## src/rtl/render_pkg.sv

```systemverilog
`default_nettype none
// ---------------------------------------------------------------------------
// | Package : render_pkg                                                    |
// | Brief   : Tile codes, tile-map geometry and display colours shared by   |
// |           the level modules and the tile renderer.                      |
// | Rev     : 1.0                                                           |
// ---------------------------------------------------------------------------
package render_pkg;

  // Tile-map geometry in cells; the map itself carries one extra hidden column.
  localparam int TILES_X = 16;
  localparam int TILES_Y = 12;

  // Tile codes written into background[y][x] by the level modules.
  typedef enum logic [7:0] {
    BDR = 8'd0,
    SKY = 8'd1,
    BLK = 8'd2,
    GND = 8'd3,
    TKN = 8'd4,
    CK1 = 8'd5,
    CK2 = 8'd6
  } tile_t;

  // 12-bit {R,G,B} colours.
  localparam logic [11:0] COL_BDR    = 12'h000;
  localparam logic [11:0] COL_SKY    = 12'h6AF;
  localparam logic [11:0] COL_BLK    = 12'h840;
  localparam logic [11:0] COL_GND    = 12'h0A0;
  localparam logic [11:0] COL_TKN    = 12'hFD0;
  localparam logic [11:0] COL_CLK    = 12'hFFF;
  localparam logic [11:0] COL_MARIO  = 12'hF00;
  localparam logic [11:0] COL_GOOMBA = 12'h630;
  localparam logic [11:0] COL_BAD    = 12'hF0F;

endpackage
`default_nettype wire

```

## src/rtl/sprite_box_hit.sv

```systemverilog
`default_nettype none
// ---------------------------------------------------------------------------
// | Module  : sprite_box_hit                                                |
// | Brief   : Combinational test of a pixel against a square sprite box     |
// |           whose top-left corner is (box_x, box_y). Signed arithmetic so |
// |           negative or off-screen boxes simply never match.              |
// | Rev     : 1.0                                                           |
// ---------------------------------------------------------------------------
module sprite_box_hit #(
  parameter int SIZE = 42
) (
  input  logic signed [31:0] px,
  input  logic signed [31:0] py,
  input  logic signed [31:0] box_x,
  input  logic signed [31:0] box_y,
  output logic               hit
);

  // Half-open interval on both axes: [box, box+SIZE).
  assign hit = (px >= box_x) && (px < box_x + SIZE) &&
               (py >= box_y) && (py < box_y + SIZE);

endmodule
`default_nettype wire

```

## src/rtl/tile_renderer.sv

```systemverilog
`default_nettype none
// ---------------------------------------------------------------------------
// | Module  : tile_renderer                                                 |
// | Brief   : Per-pixel tile-map lookup with Mario/Goomba sprite overlay.   |
// |           Two register stages from raster position to rgb; syncs and    |
// |           video_on are delayed to match.                                |
// | Rev     : 1.0                                                           |
// ---------------------------------------------------------------------------
module tile_renderer
  import render_pkg::*;
#(
  parameter int CHARACTER_WIDTH = 42,
  parameter int SCREEN_WIDTH    = 640,
  parameter int SCREEN_HEIGHT   = 480,
  parameter int BLOCK_WIDTH     = 40
) (
  input  logic                                 vga_clock,
  input  logic                                 reset,
  input  logic [9:0]                           pixel_x,
  input  logic [9:0]                           pixel_y,
  input  logic                                 video_on,
  input  logic                                 hsync_in,
  input  logic                                 vsync_in,
  input  logic [TILES_Y-1:0][TILES_X:0][7:0]   background,
  input  logic signed [31:0]                   mario_x,
  input  logic signed [31:0]                   mario_y,
  input  logic signed [31:0]                   goomba_x,
  input  logic signed [31:0]                   goomba_y,
  output logic [11:0]                          rgb,
  output logic                                 hsync_out,
  output logic                                 vsync_out,
  output logic                                 video_on_out,
  output logic                                 bad_tile
);

  localparam int SUB_W = $clog2(BLOCK_WIDTH);
  localparam int COL_W = $clog2(TILES_X + 1);
  localparam int ROW_W = $clog2(TILES_Y + 1);

  localparam logic [SUB_W-1:0] c_sub_last = SUB_W'(BLOCK_WIDTH - 1);
  localparam logic [9:0]       c_x_last   = 10'(SCREEN_WIDTH - 1);
  localparam logic [9:0]       c_x_end    = 10'(SCREEN_WIDTH);
  localparam logic [9:0]       c_y_end    = 10'(SCREEN_HEIGHT);
  localparam logic [ROW_W-1:0] c_rows     = ROW_W'(TILES_Y);

  // Tile counter state: the position of the last pixel seen with video_on.
  logic [SUB_W-1:0] r_sub_x, r_sub_y;
  logic [COL_W-1:0] r_col;
  logic [ROW_W-1:0] r_row;
  logic             r_synced;

  // Current-pixel tile position and next counter values.
  logic [SUB_W-1:0] w_sub_x, w_sub_y, w_sub_y_nxt;
  logic [COL_W-1:0] w_col;
  logic [ROW_W-1:0] w_row, w_row_nxt;
  logic             w_line_start, w_vis;
  logic             w_mario_hit, w_goomba_hit;
  logic signed [31:0] w_px, w_py;

  // Stage 1 registers.
  logic [7:0] r_tile;
  logic       r_mario_hit, r_goomba_hit, r_vis1, r_hs1, r_vs1, r_vo1;

  // Stage 2 registers.
  logic [11:0] r_rgb;
  logic        r_hs2, r_vs2, r_vo2, r_bad;

  assign w_line_start = video_on && (pixel_x == 10'd0);
  // Nothing is shown after reset until a line start re-aligns the column count.
  assign w_vis = video_on && (r_synced || w_line_start) &&
                 (pixel_x < c_x_end) && (pixel_y < c_y_end);
  assign w_px  = signed'({22'd0, pixel_x});
  assign w_py  = signed'({22'd0, pixel_y});

  // Derive this pixel's tile cell from the previous pixel's counters.
  always_comb begin
    w_sub_x = r_sub_x;
    w_col   = r_col;
    if (w_line_start) begin
      w_sub_x = '0;
      w_col   = '0;
    end else if (video_on) begin
      if (r_sub_x == c_sub_last) begin
        w_sub_x = '0;
        w_col   = r_col + COL_W'(1);
      end else begin
        w_sub_x = r_sub_x + SUB_W'(1);
      end
    end

    w_sub_y = r_sub_y;
    w_row   = r_row;
    if ((pixel_x == 10'd0) && (pixel_y == 10'd0)) begin
      w_sub_y = '0;
      w_row   = '0;
    end

    // The row steps after the last pixel of a line so the next line sees it.
    w_sub_y_nxt = w_sub_y;
    w_row_nxt   = w_row;
    if (video_on && (pixel_x == c_x_last)) begin
      if (w_sub_y == c_sub_last) begin
        w_sub_y_nxt = '0;
        w_row_nxt   = w_row + ROW_W'(1);
      end else begin
        w_sub_y_nxt = w_sub_y + SUB_W'(1);
      end
    end
  end

  // Tile counter state update.
  always_ff @(posedge vga_clock) begin
    if (reset) begin
      r_sub_x  <= '0;
      r_col    <= '0;
      r_sub_y  <= '0;
      r_row    <= '0;
      r_synced <= 1'b0;
    end else begin
      r_sub_x  <= w_sub_x;
      r_col    <= w_col;
      r_sub_y  <= w_sub_y_nxt;
      r_row    <= w_row_nxt;
      r_synced <= r_synced || w_line_start;
    end
  end

  sprite_box_hit #(.SIZE(CHARACTER_WIDTH)) u_mario_hit (
    .px    (w_px),
    .py    (w_py),
    .box_x (mario_x),
    .box_y (mario_y),
    .hit   (w_mario_hit)
  );

  sprite_box_hit #(.SIZE(CHARACTER_WIDTH)) u_goomba_hit (
    .px    (w_px),
    .py    (w_py),
    .box_x (goomba_x),
    .box_y (goomba_y),
    .hit   (w_goomba_hit)
  );

  // Stage 1: register tile code, sprite hits and delayed control.
  always_ff @(posedge vga_clock) begin
    if (reset) begin
      r_tile       <= '0;
      r_mario_hit  <= 1'b0;
      r_goomba_hit <= 1'b0;
      r_vis1       <= 1'b0;
      r_hs1        <= 1'b0;
      r_vs1        <= 1'b0;
      r_vo1        <= 1'b0;
    end else begin
      r_tile       <= (w_row < c_rows) ? background[w_row][w_col] : BDR;
      r_mario_hit  <= w_mario_hit;
      r_goomba_hit <= w_goomba_hit;
      r_vis1       <= w_vis;
      r_hs1        <= hsync_in;
      r_vs1        <= vsync_in;
      r_vo1        <= video_on;
    end
  end

  // Stage 2: prioritised colour select and sticky unknown-tile flag.
  always_ff @(posedge vga_clock) begin
    if (reset) begin
      r_rgb <= '0;
      r_hs2 <= 1'b0;
      r_vs2 <= 1'b0;
      r_vo2 <= 1'b0;
      r_bad <= 1'b0;
    end else begin
      r_hs2 <= r_hs1;
      r_vs2 <= r_vs1;
      r_vo2 <= r_vo1;
      if (!r_vis1) begin
        r_rgb <= 12'h000;
      end else if (r_mario_hit) begin
        r_rgb <= COL_MARIO;
      end else if (r_goomba_hit) begin
        r_rgb <= COL_GOOMBA;
      end else begin
        case (r_tile)
          BDR:      r_rgb <= COL_BDR;
          SKY:      r_rgb <= COL_SKY;
          BLK:      r_rgb <= COL_BLK;
          GND:      r_rgb <= COL_GND;
          TKN:      r_rgb <= COL_TKN;
          CK1, CK2: r_rgb <= COL_CLK;
          default: begin
            r_rgb <= COL_BAD;
            r_bad <= 1'b1;
          end
        endcase
      end
    end
  end

  assign rgb          = r_rgb;
  assign hsync_out    = r_hs2;
  assign vsync_out    = r_vs2;
  assign video_on_out = r_vo2;
  assign bad_tile     = r_bad;

endmodule
`default_nettype wire
```

## config.mk

```make
export PLATFORM = asap7
export DESIGN_NAME = tile_renderer
export DESIGN_NICKNAME = d
export VERILOG_FILES = /design/src/rtl/render_pkg.sv /design/src/rtl/sprite_box_hit.sv /design/src/rtl/tile_renderer.sv
export SDC_FILE = /design/constraint.sdc
export NUM_CORES = 1
export LEC_CHECK = 0
export ABC_CLOCK_PERIOD_IN_PS = 940
export BUFFER_PORTS_ARGS = -buffer_cell BUFx2_ASAP7_75t_R
export CORE_AREA = 2 2 58.8 59
export CORNER = WC
export CTS_BUF_LIST = BUFx16f_ASAP7_75t_R
export DETAILED_ROUTE_END_ITERATION = 10
export DIE_AREA = 0 0 60.8 61
export GPL_TIMING_DRIVEN = 0
export PLACE_DENSITY = 0.36
export REMOVE_ABC_BUFFERS = 1
export SYNTH_ARGS = -nofsm -noshare
export SYNTH_HDL_FRONTEND = slang
export SYNTH_SLANG_ARGS = --single-unit
```

## constraint.sdc

```tcl
# times in ps, capacitances in fF
create_clock -name vga_clock -period 940 [get_ports vga_clock]
set_input_delay 47 -clock vga_clock [delete_from_list [all_inputs] [get_ports vga_clock]]
set_output_delay 47 -clock vga_clock [all_outputs]
set_load 2 [all_outputs]
```

; ---- After elaboration in Yosys (flattened, before gate mapping)
; Cells that the tools add are included.
[word_totals]
inputBits = 1785
ff_bits = 52
output_inout_bits = 16
[classes]
n_reduce_logical = 24
add_sub_neg = 8
bitwise_logic = 5
n_lt_le_gt_ge = 13
mux = 17
eq_ne = 9
[ops]
columns = op, count
row1 = 136-bit binary-select mux with 4-bit select, 1
row2 = 136-bit 2-to-1 mux, 1
row3 = "32-bit by 7-bit adder with 32-bit output, second input constant", 4
row4 = 11-bit by 32-bit greater-or-equal comparator with 1-bit output, 4
row5 = 11-bit by 32-bit < comparator with 1-bit output, 4
row6 = 12-bit case mux with 6 select lines, 1
row7 = 8-bit binary-select mux with 5-bit select, 1
row8 = "8-bit by 3-bit equality test with 1-bit output, second input constant", 3
row9 = 12-bit 2-to-1 mux, 2
row10 = 6-bit 2-to-1 mux, 4
row11 = 10-bit zero test, 2
row12 = "8-bit by 2-bit equality test with 1-bit output, second input constant", 2
row13 = 5-bit 2-to-1 mux, 3
row14 = "6-bit by 1-bit adder with 6-bit output, second input constant", 2
row15 = "6-bit equality test, second input constant", 2
row16 = 1-bit logical AND, 12
row17 = 4-bit 2-to-1 mux, 3
row18 = "10-bit equality test, second input constant", 1
row19 = "10-bit < comparator, second input constant", 1
row20 = "10-bit by 9-bit < comparator with 1-bit output, second input constant", 1
row21 = "8-bit by 1-bit equality test with 1-bit output, second input constant", 1
row22 = 8-bit zero test, 1
row23 = 8-bit 2-to-1 mux, 1
row24 = 2-bit OR reduction, 4
row25 = other kinds (11), 15

; ---- Logic depth before layout (Yosys ltp)
; Gate-level depths: netlist of run 1.
[logic_depth]
depth_word = 7
depth_mapped = 15
depth_no_buf = 10

; ---- Hierarchy
; A second synthesis of run 1 with hierarchy kept.
[hier_totals]
cells_unflattened = 4443
area_unflattened_um2 = 475.031
[by_module_without_submodules]
columns = module, cells_each, instances, area_per_inst_um2, seq_area_each_um2
row1 = tile_renderer, 3083, 1, 328.881, 13.997
row2 = sprite_box_hit, 680, 2, 73.075, 0.000

; ---- Worst setup path before layout of run 1
; No wires, ideal clock.
[synth_timing]
path_type = register -> register
start = reg r_sub_x[0]
end = reg r_tile[2]
path_stages_with_launch = 15
path_slack_ps = 244.4
path_buffers = 4
arrival_time_ps = 666.9
setup_ps = 28.8
required_ps = 911.2
path_cell_list = DFFHQNx1 -> INVx1 -> AND4x1 -> AND3x1 -> BUFx2 -> OR3x1 -> BUFx2 -> BUFx2 -> BUFx2 -> AOI211x1 -> OR3x1 -> OA21x2 -> AOI22x1 -> AO221x1 -> OA31x2
[synth_via]
elab_chain_len = 6
[synth_lines]
columns = element, line
row1 = start: declaration, tile_renderer.sv:47  ; logic [SUB_W-1:0] r_sub_x, r_sub_y;
row2 = start signal: assignment, tile_renderer.sv:120  ; r_sub_x <= w_sub_x;
row3 = 6-bit equality test, tile_renderer.sv:83  ; if (r_sub_x == c_sub_last) begin
row4 = 5-bit 2-to-1 mux, tile_renderer.sv:83
row5 = 5-bit 2-to-1 mux, tile_renderer.sv:82  ; end else if (video_on) begin
row6 = 5-bit 2-to-1 mux, tile_renderer.sv:79  ; if (w_line_start) begin
row7 = 8-bit binary-select mux with 5-bit select, tile_renderer.sv:155  ; r_tile <= (w_row < c_rows) ? background[w_row][w_col] : BDR;
row8 = 8-bit 2-to-1 mux (implied by the code), tile_renderer.sv:155
row9 = end signal: assignment, tile_renderer.sv:155
row10 = end: declaration, tile_renderer.sv:61  ; logic [7:0] r_tile;
; No other way between the ends. The select of a mux whose other input is x is not followed.
; A chain may end at the register's enable or synchronous reset.

; ---- Worst setup path in the final report of run 1
[layout_timing]
start = in pixel_y[1]
end = reg r_tile[0]
[layout_via]
elab_chain_len = 7
elab_cells_between_ends = 10
[layout_lines]
columns = element, line
row1 = start: declaration, tile_renderer.sv:20  ; input logic [9:0] pixel_y,
row2 = 10-bit zero test *, tile_renderer.sv:93  ; if ((pixel_x == 10'd0) && (pixel_y == 10'd0)) begin
row3 = 1-bit logical AND *, tile_renderer.sv:93
row4 = 4-bit 2-to-1 mux *, tile_renderer.sv:93
row5 = 136-bit binary-select mux with 4-bit select, tile_renderer.sv:155
row6 = 136-bit 2-to-1 mux (implied by the code), tile_renderer.sv:155
row7 = 8-bit binary-select mux with 5-bit select, tile_renderer.sv:155
row8 = 8-bit 2-to-1 mux (implied by the code), tile_renderer.sv:155
; Mark *: on every way between the ends. The rest lies on a longest branch, timed or not. The select of a mux whose other input is x is not followed.

==> run_results.csv, run 1 <==
group,metric,value,unit
place,portBuffers,1800,
synthesis,synth_simple_gate_area_share,31.6,%
synthesis,synth_compound_area_share,52.6,%
critical_path,worstSetupPathType,"in -> reg",
global_route,grt_pass1_wl,46500,microns
synthesis,synthArstFlopShare,0,%
die,core,3210,sq um
synthesis,yosysTopAreaCell,"AND2x2",
synthesis,synthTopCellsByCount,"423 x AND2x2, 397 x BUFx2, 359 x AO21x1",
die,placementRows,210,
routing,m2_length,12500,microns
routing,drt-initial-drc-count,1307,
power,cellPowerDensity,625,nW/um^2
power,comb_power_share,70.3,%
layout,multi_input_area,330,sq um
die,pin_count,1801,
synthesis,netlist_area,378,sq um
synthesis,postSynthCellCount,3596,
layout,seq_area,14.1,sq um
routing,ant_nets,0,
critical_path,worstPathRequired,976,ps
clock_tree,clk_latency,64,ps
sta,max_slew_margin,8.53,%
synthesis,ys_top_cells_by_area,"AND2x2 9.8%, AO221x1 9.2%, OA211x2 9.2%",
clock_tree,cts_root_buffer,"BUFx16f",
global_route,grt_pass1_vias,44600,
power,power.leakage,8.04,uW
synthesis,yosysWarnings,1,
job,cap_violations,0,
layout,stdcell_area,551,sq um
synthesis,synth_xor_area_share,2.16,%
sta,setup_viol,0,
clock_tree,cts_buffers,5,
sta,tightest_slew,293,ps
synthesis,synth_seq_cells,48,
die,dieHeight,61,microns
routing,route.m3.wl,16000,microns
routing,m4_length,5970,microns
power,swShare,32.7,%
power,pwr-share-clk,15.3,%
critical_path,reg2reg_slack,26,ps
run_status,status,"completed",
synthesis,synth_comb_area_leader,"compound AO/OA/AOI/OAI gates",
sta,tns,0,ps
sta,finalClockSkew,4.15,ps
synthesis,synthAdderAreaFrac,0.451,%
critical_path,critPathLaunchType,"primary input",
synthesis,ys_types,42,
critical_path,r2r-end,"r_tile[0]",
routing,top_layer,"M7",
layout,fill_cells,14100,
critical_path,endpoint,"r_tile[0]",
power,switchingPower,113,uW
sta,slew_viol_final,0,
die,chipWidth,60.8,microns
clock_tree,clkTransAtPathRegs,21,ps
global_route,grt_max_degree,60,
sta,finalHoldViolCount,0,
synthesis,post-synth-top-count-cell,"AND2x2",
clock_tree,cts_sinks,48,
place,place_hpwl,34000,microns
routing,drt-vias-per-instance,8.66,
critical_path,worst-path-max-fanout,49,
clock_tree,htreeDepth,2,
layout,layout-drive-gt1-share,65.8,%
routing,vias,51000,
critical_path,crit_arrival,965,ps
die,fp.dieArea,3710,sq um
critical_path,regToRegStartpoint,"r_row[2]",
critical_path,end_kind,"register",
critical_path,worst_r2r_path_depth,16,
layout,nets,7038,
synthesis,ys_seq_area_share,3.70,%
synthesis,ys.flop_type,"DFFHQNx1",
die,start_util,11.8,%
synthesis,synth_area_per_cell,0.105,sq um
global_route,grt-ovfl-total,0,
routing,avgRoutedWirePerCell,6.48,microns
hold_path,min_path_type,"in -> reg",
critical_path,startpoint,"pixel_y[1]",
routing,wl,38100,microns
sta,max_freq,1080,MHz
power,peakVddDrop,0.701,mV
power,power,345,uW
place,gp_congestion,0.621,
layout,insertedDiodeCount,0,
routing,detail_route.first_pass.iterations,5,
synthesis,post-synth-top-area-fraction,9.78,%
global_route,grtUsageTotal,11.6,%
power,p_int,224,uW
layout,area_delta_synth_final,45.7,%
clock_tree,cts.path.max_buffers,2,
place,place_area,544,sq um
routing,drc_errors,0,
clock_tree,cts_tree,"done",
sta,fin_crit,929,ps
sta,fin_crit_sh,98.9,%
sta,holdWs,14.5,ps
power,power_frac_seq,14.3,%
[state kept, by name, indices dropped and copies added (netlist names), 4 cells and up]
name	cells
r_col	5
r_row	4
r_sub_x	6
r_sub_y	6
r_tile	8
rgb	8
[cell type report]
type | count | area share [%]
Tap cell | 632 | 3.34
Inverter | 126 | 1.16
Timing Repair Buffer | 2062 | 32.7
Clock inverter | 3 | 0.0846
Sequential cell | 48 | 2.55
Multi-Input combinational cell | 3010 | 59.9
Clock buffer | 5 | 0.291
[worst max-delay path, stage by stage]
cell and delay, ps:
BUFx2 40, OR4x2 93, OR2x6 54, BUFx3 52, OA31x2 51, BUFx6f 32
BUFx16f 32, BUFx12f 58, BUFx12f 34, BUFx12f 44, OA211x2 57, AO21x1 35
AO221x1 44, OA211x2 60, NOR2x2 26, AND3x4 53, OA31x2 57
[power by group through the flow]
stage          clock [uW]  combinational [uW]  sequential [uW]
6_report             52.8                 242             49.4
5_1_grt              56.0                 252             49.4
4_1_cts              54.3                 243             49.4
3_5_place_dp            0                 241             50.9
3_3_place_gp            0                 240             50.8
2_1_floorplan           0                 100             50.7
[timing repair]
action / CTS / global route
hold buffers: 0 / 0
pin swaps: 13 / 16
resized for setup: 48 / 33
endpoints found under the setup margin: 8 / 7
hold endpoints to repair: 0 / 0
cloned: 2 / 6
setup buffers: 15 / 27
[per-layer routing]
metal / global-route usage (%) / up-vias
M2: 21.3 / 27800
M5: 6.14 / 34
M6: 0.454 / 16
M3: 21.1 / 4587
M7: 0.210 / -
M1: - / 17300
M4: 8.51 / 1140
[stage by stage]
step	util, %	std cells	worst slack (ps)
detailed placement	16.9	5841	-206
floorplan	-	3184	-5662
global route	17.2	5886	-0.0147
finish	17.2	5886	10.8
global placement	15.5	5616	-9283
CTS	17.1	5859	1.18
[worst min-delay path by stage]
stage | depth (start not counted) | slack, ps | end | start
finish | 2 | 14 | r_vs1 | vsync_in
global placement | 1 | 68 | hsync_out | r_hs1
detailed placement | 1 | 69 | hsync_out | r_hs1
CTS | 2 | 3 | r_vs1 | vsync_in
global route | 2 | 10 | r_vs1 | vsync_in
floorplan | 1 | 38 | r_sub_y[0] | reset
[logic make-up after synthesis]
logic type | after synthesis
flops | 48
simple gates | 1327
buf+inv | 538
compound gates | 1619
fa+ha+maj | 13
xor+xnor | 51
[layout by cell type (no fill, tap or decap), drive strengths merged, types with 126 or more instances in the layout]
cell,instances
AO21,359
OA21,190
AND3,216
BUF,2067
AO221,239
INV,126
AND2,423
OR3,161
OA211,297
OR2,198
Power figures use the tool's default switching activity.
==> run 2: changes to the inputs <==
CORE_AREA = 2 2 59.8 60   (was 2 2 58.8 59)
DIE_AREA = 0 0 61.8 62   (was 0 0 60.8 61)
PLACE_DENSITY = 0.35   (was 0.36)
==> run_results.csv, run 2 (synthesized netlist as in run 1, its figures left out) <==
group,metric,value,unit
place,dp.cells,5865,
routing,drc_errors,0,
place,portBuffers,1800,
routing,vias,51200,
power,pwr-share-clk,15.4,%
sta,max_freq,1090,MHz
critical_path,worst_r2r_path_depth,19,
sta,holdWs,18.9,ps
critical_path,cp.buffers_inverters,12,
sta,rsz0062_at_grt,"true",
die,dieHeight,62,microns
critical_path,critPathLaunchType,"primary input",
power,cellPowerDensity,625,nW/um^2
sta,finalClockSkew,4.65,ps
critical_path,r2r-end,"r_tile[7]",
routing,m2_length,13200,microns
clock_tree,cts_tree,"done",
sta,fin_crit_sh,97.6,%
power,comb_power_share,70.3,%
run_status,status,"completed",
global_route,grt_pass1_wl,46900,microns
routing,drt-vias-per-instance,8.65,
layout,final_util,16.7,%
critical_path,critPathMostFrequentCell,"BUFx6f",
power,power_frac_seq,14.2,%
critical_path,cp_slowest_cell,"OR4x2",
routing,detail_route.first_pass.iterations,5,
clock_tree,cts_root_buffer,"BUFx16f",
critical_path,path_cells,"BUFx3 > OR4x2 > NOR2x2 > NAND2x2 > BUFx6f > BUFx6f > BUFx6f > AND3x1 > BUFx6f > BUFx6f > BUFx6f > BUFx12f > BUFx6f > BUFx6f > BUFx12f > BUFx6f > AO221x1 > OA211x2 > NOR2x1 > AND3x4 > OA31x2",
die,start_util,11.3,%
power,peakVddDrop,0.715,mV
critical_path,end_kind,"register",
routing,m4_length,5710,microns
hold_path,min_path_type,"in -> reg",
clock_tree,cts_buffers,5,
routing,drt-initial-drc-count,1406,
hold_path,hp-start,"hsync_in",
clock_tree,cts.path.max_buffers,2,
die,chipWidth,61.8,microns
die,placementRows,214,
layout,layout-drive-gt1-share,65.9,%
sta,slew_viol_final,0,
critical_path,crit_arrival,956,ps
layout,nets,7061,
routing,wl,38700,microns
power,swShare,32.9,%
sta,finalHoldViolCount,0,
place,gp_congestion,0.636,
critical_path,reg2reg_slack,34,ps
critical_path,cpPeakStageDelay,95,ps
critical_path,regToRegStartpoint,"r_sub_x[0]",
job,cap_violations,0,
global_route,grt_pass1_vias,44100,
clock_tree,cts_sinks,48,
clock_tree,htreeDepth,2,
global_route,grt-ovfl-total,0,
clock_tree,clkTransAtPathRegs,19,ps
hold_path,hold_path_depth,2,
sta,tightest_slew,285,ps
critical_path,worstPathRequired,978,ps
routing,route.m3.wl,16100,microns
routing,ant_nets,0,
layout,final_cell_mix,"1843 x BUFx2, 422 x AND2x2, 357 x AO21x1",
power,switchingPower,114,uW
critical_path,worst-path-max-fanout,33,
layout,layout_commonest_cell,"BUFx2",
die,fp.dieArea,3830,sq um
die,pin_count,1801,
power,power,347,uW
power,power.leakage,8.17,uW
layout,area_delta_synth_final,46.8,%
sta,max_slew_margin,10.9,%
die,core,3340,sq um
sta,fin_crit,918,ps
global_route,grt_max_degree,55,
layout,insertedDiodeCount,0,
critical_path,critical_path.top_delay_family,"buffers and inverters",
routing,avgRoutedWirePerCell,6.54,microns
layout,instances_no_fill,5921,
clock_tree,clk_latency,65,ps
global_route,grtUsageTotal,11.4,%
sta,setup_viol,0,
power,p_int,225,uW
hold_path,hold_end,"r_hs1",
place,place_hpwl,34600,microns
critical_path,worstSetupPathType,"in -> reg",
run 2: how the worst max path moves through the flow:
stage	start	to	cells after the start
floorplan	r_row[0]	r_tile[7]	9
global placement	r_row[0]	r_tile[2]	9
detailed placement	pixel_x[2]	r_tile[2]	25
CTS	pixel_y[1]	r_tile[2]	20
global route	r_row[2]	r_tile[2]	16
finish	pixel_x[6]	r_tile[2]	21
run 2: power by group through the flow:
stage / sequential, uW / clock [uW] / combinational [uW]
after global routing: 49.4 / 57.0 / 254
after global placement: 50.8 / 0 / 241
after detailed placement: 50.8 / 0 / 242
after floorplan: 50.7 / 0 / 100
after CTS: 49.4 / 55.1 / 244
final: 49.4 / 53.5 / 244
run 2: repair_timing:
| action | CTS | global route |
|---|---|---|
| resized for setup | 67 | 30 |
| gates cloned | 1 | 5 |
| hold buffers | 0 | 0 |
| setup endpoints to repair | 8 | 8 |
| pin swaps | 11 | 18 |
| setup buffers | 22 | 33 |
run 2: cell type report:
| class | count | area, sq um |
|---|---|---|
| inverters | 126 | 6.40 |
| fillers | 14600 | 2780 |
| well taps | 644 | 18.8 |
| clock inverters | 3 | 0.467 |
| multi-input cells | 3010 | 331 |
| flip-flops and latches | 48 | 14.1 |
| repair buffers | 2085 | 183 |
| clock buffers | 5 | 1.60 |
run 2: routing by layer:
layer	up-vias	track usage [%]	share of wire, %
M1	17400	-	-
M2	28000	21.7	34
M3	4630	20.6	42
M4	1142	7.92	15
M5	36	6.06	9.4
M6	8	0.149	0.14
M7	-	0	0.0052
run 2: per-stage QoR:
step / setup slack (ps) / setup TNS (ps) / area [sq um]
after global routing: -11.3 / -11.4 / 555
after floorplan: -5662 / -64088 / 348
final: 22.3 / 0 / 555
after CTS: -3.97 / -3.97 / 552
after global placement: -9455 / -110786 / 498
after detailed placement: -248 / -1754 / 547
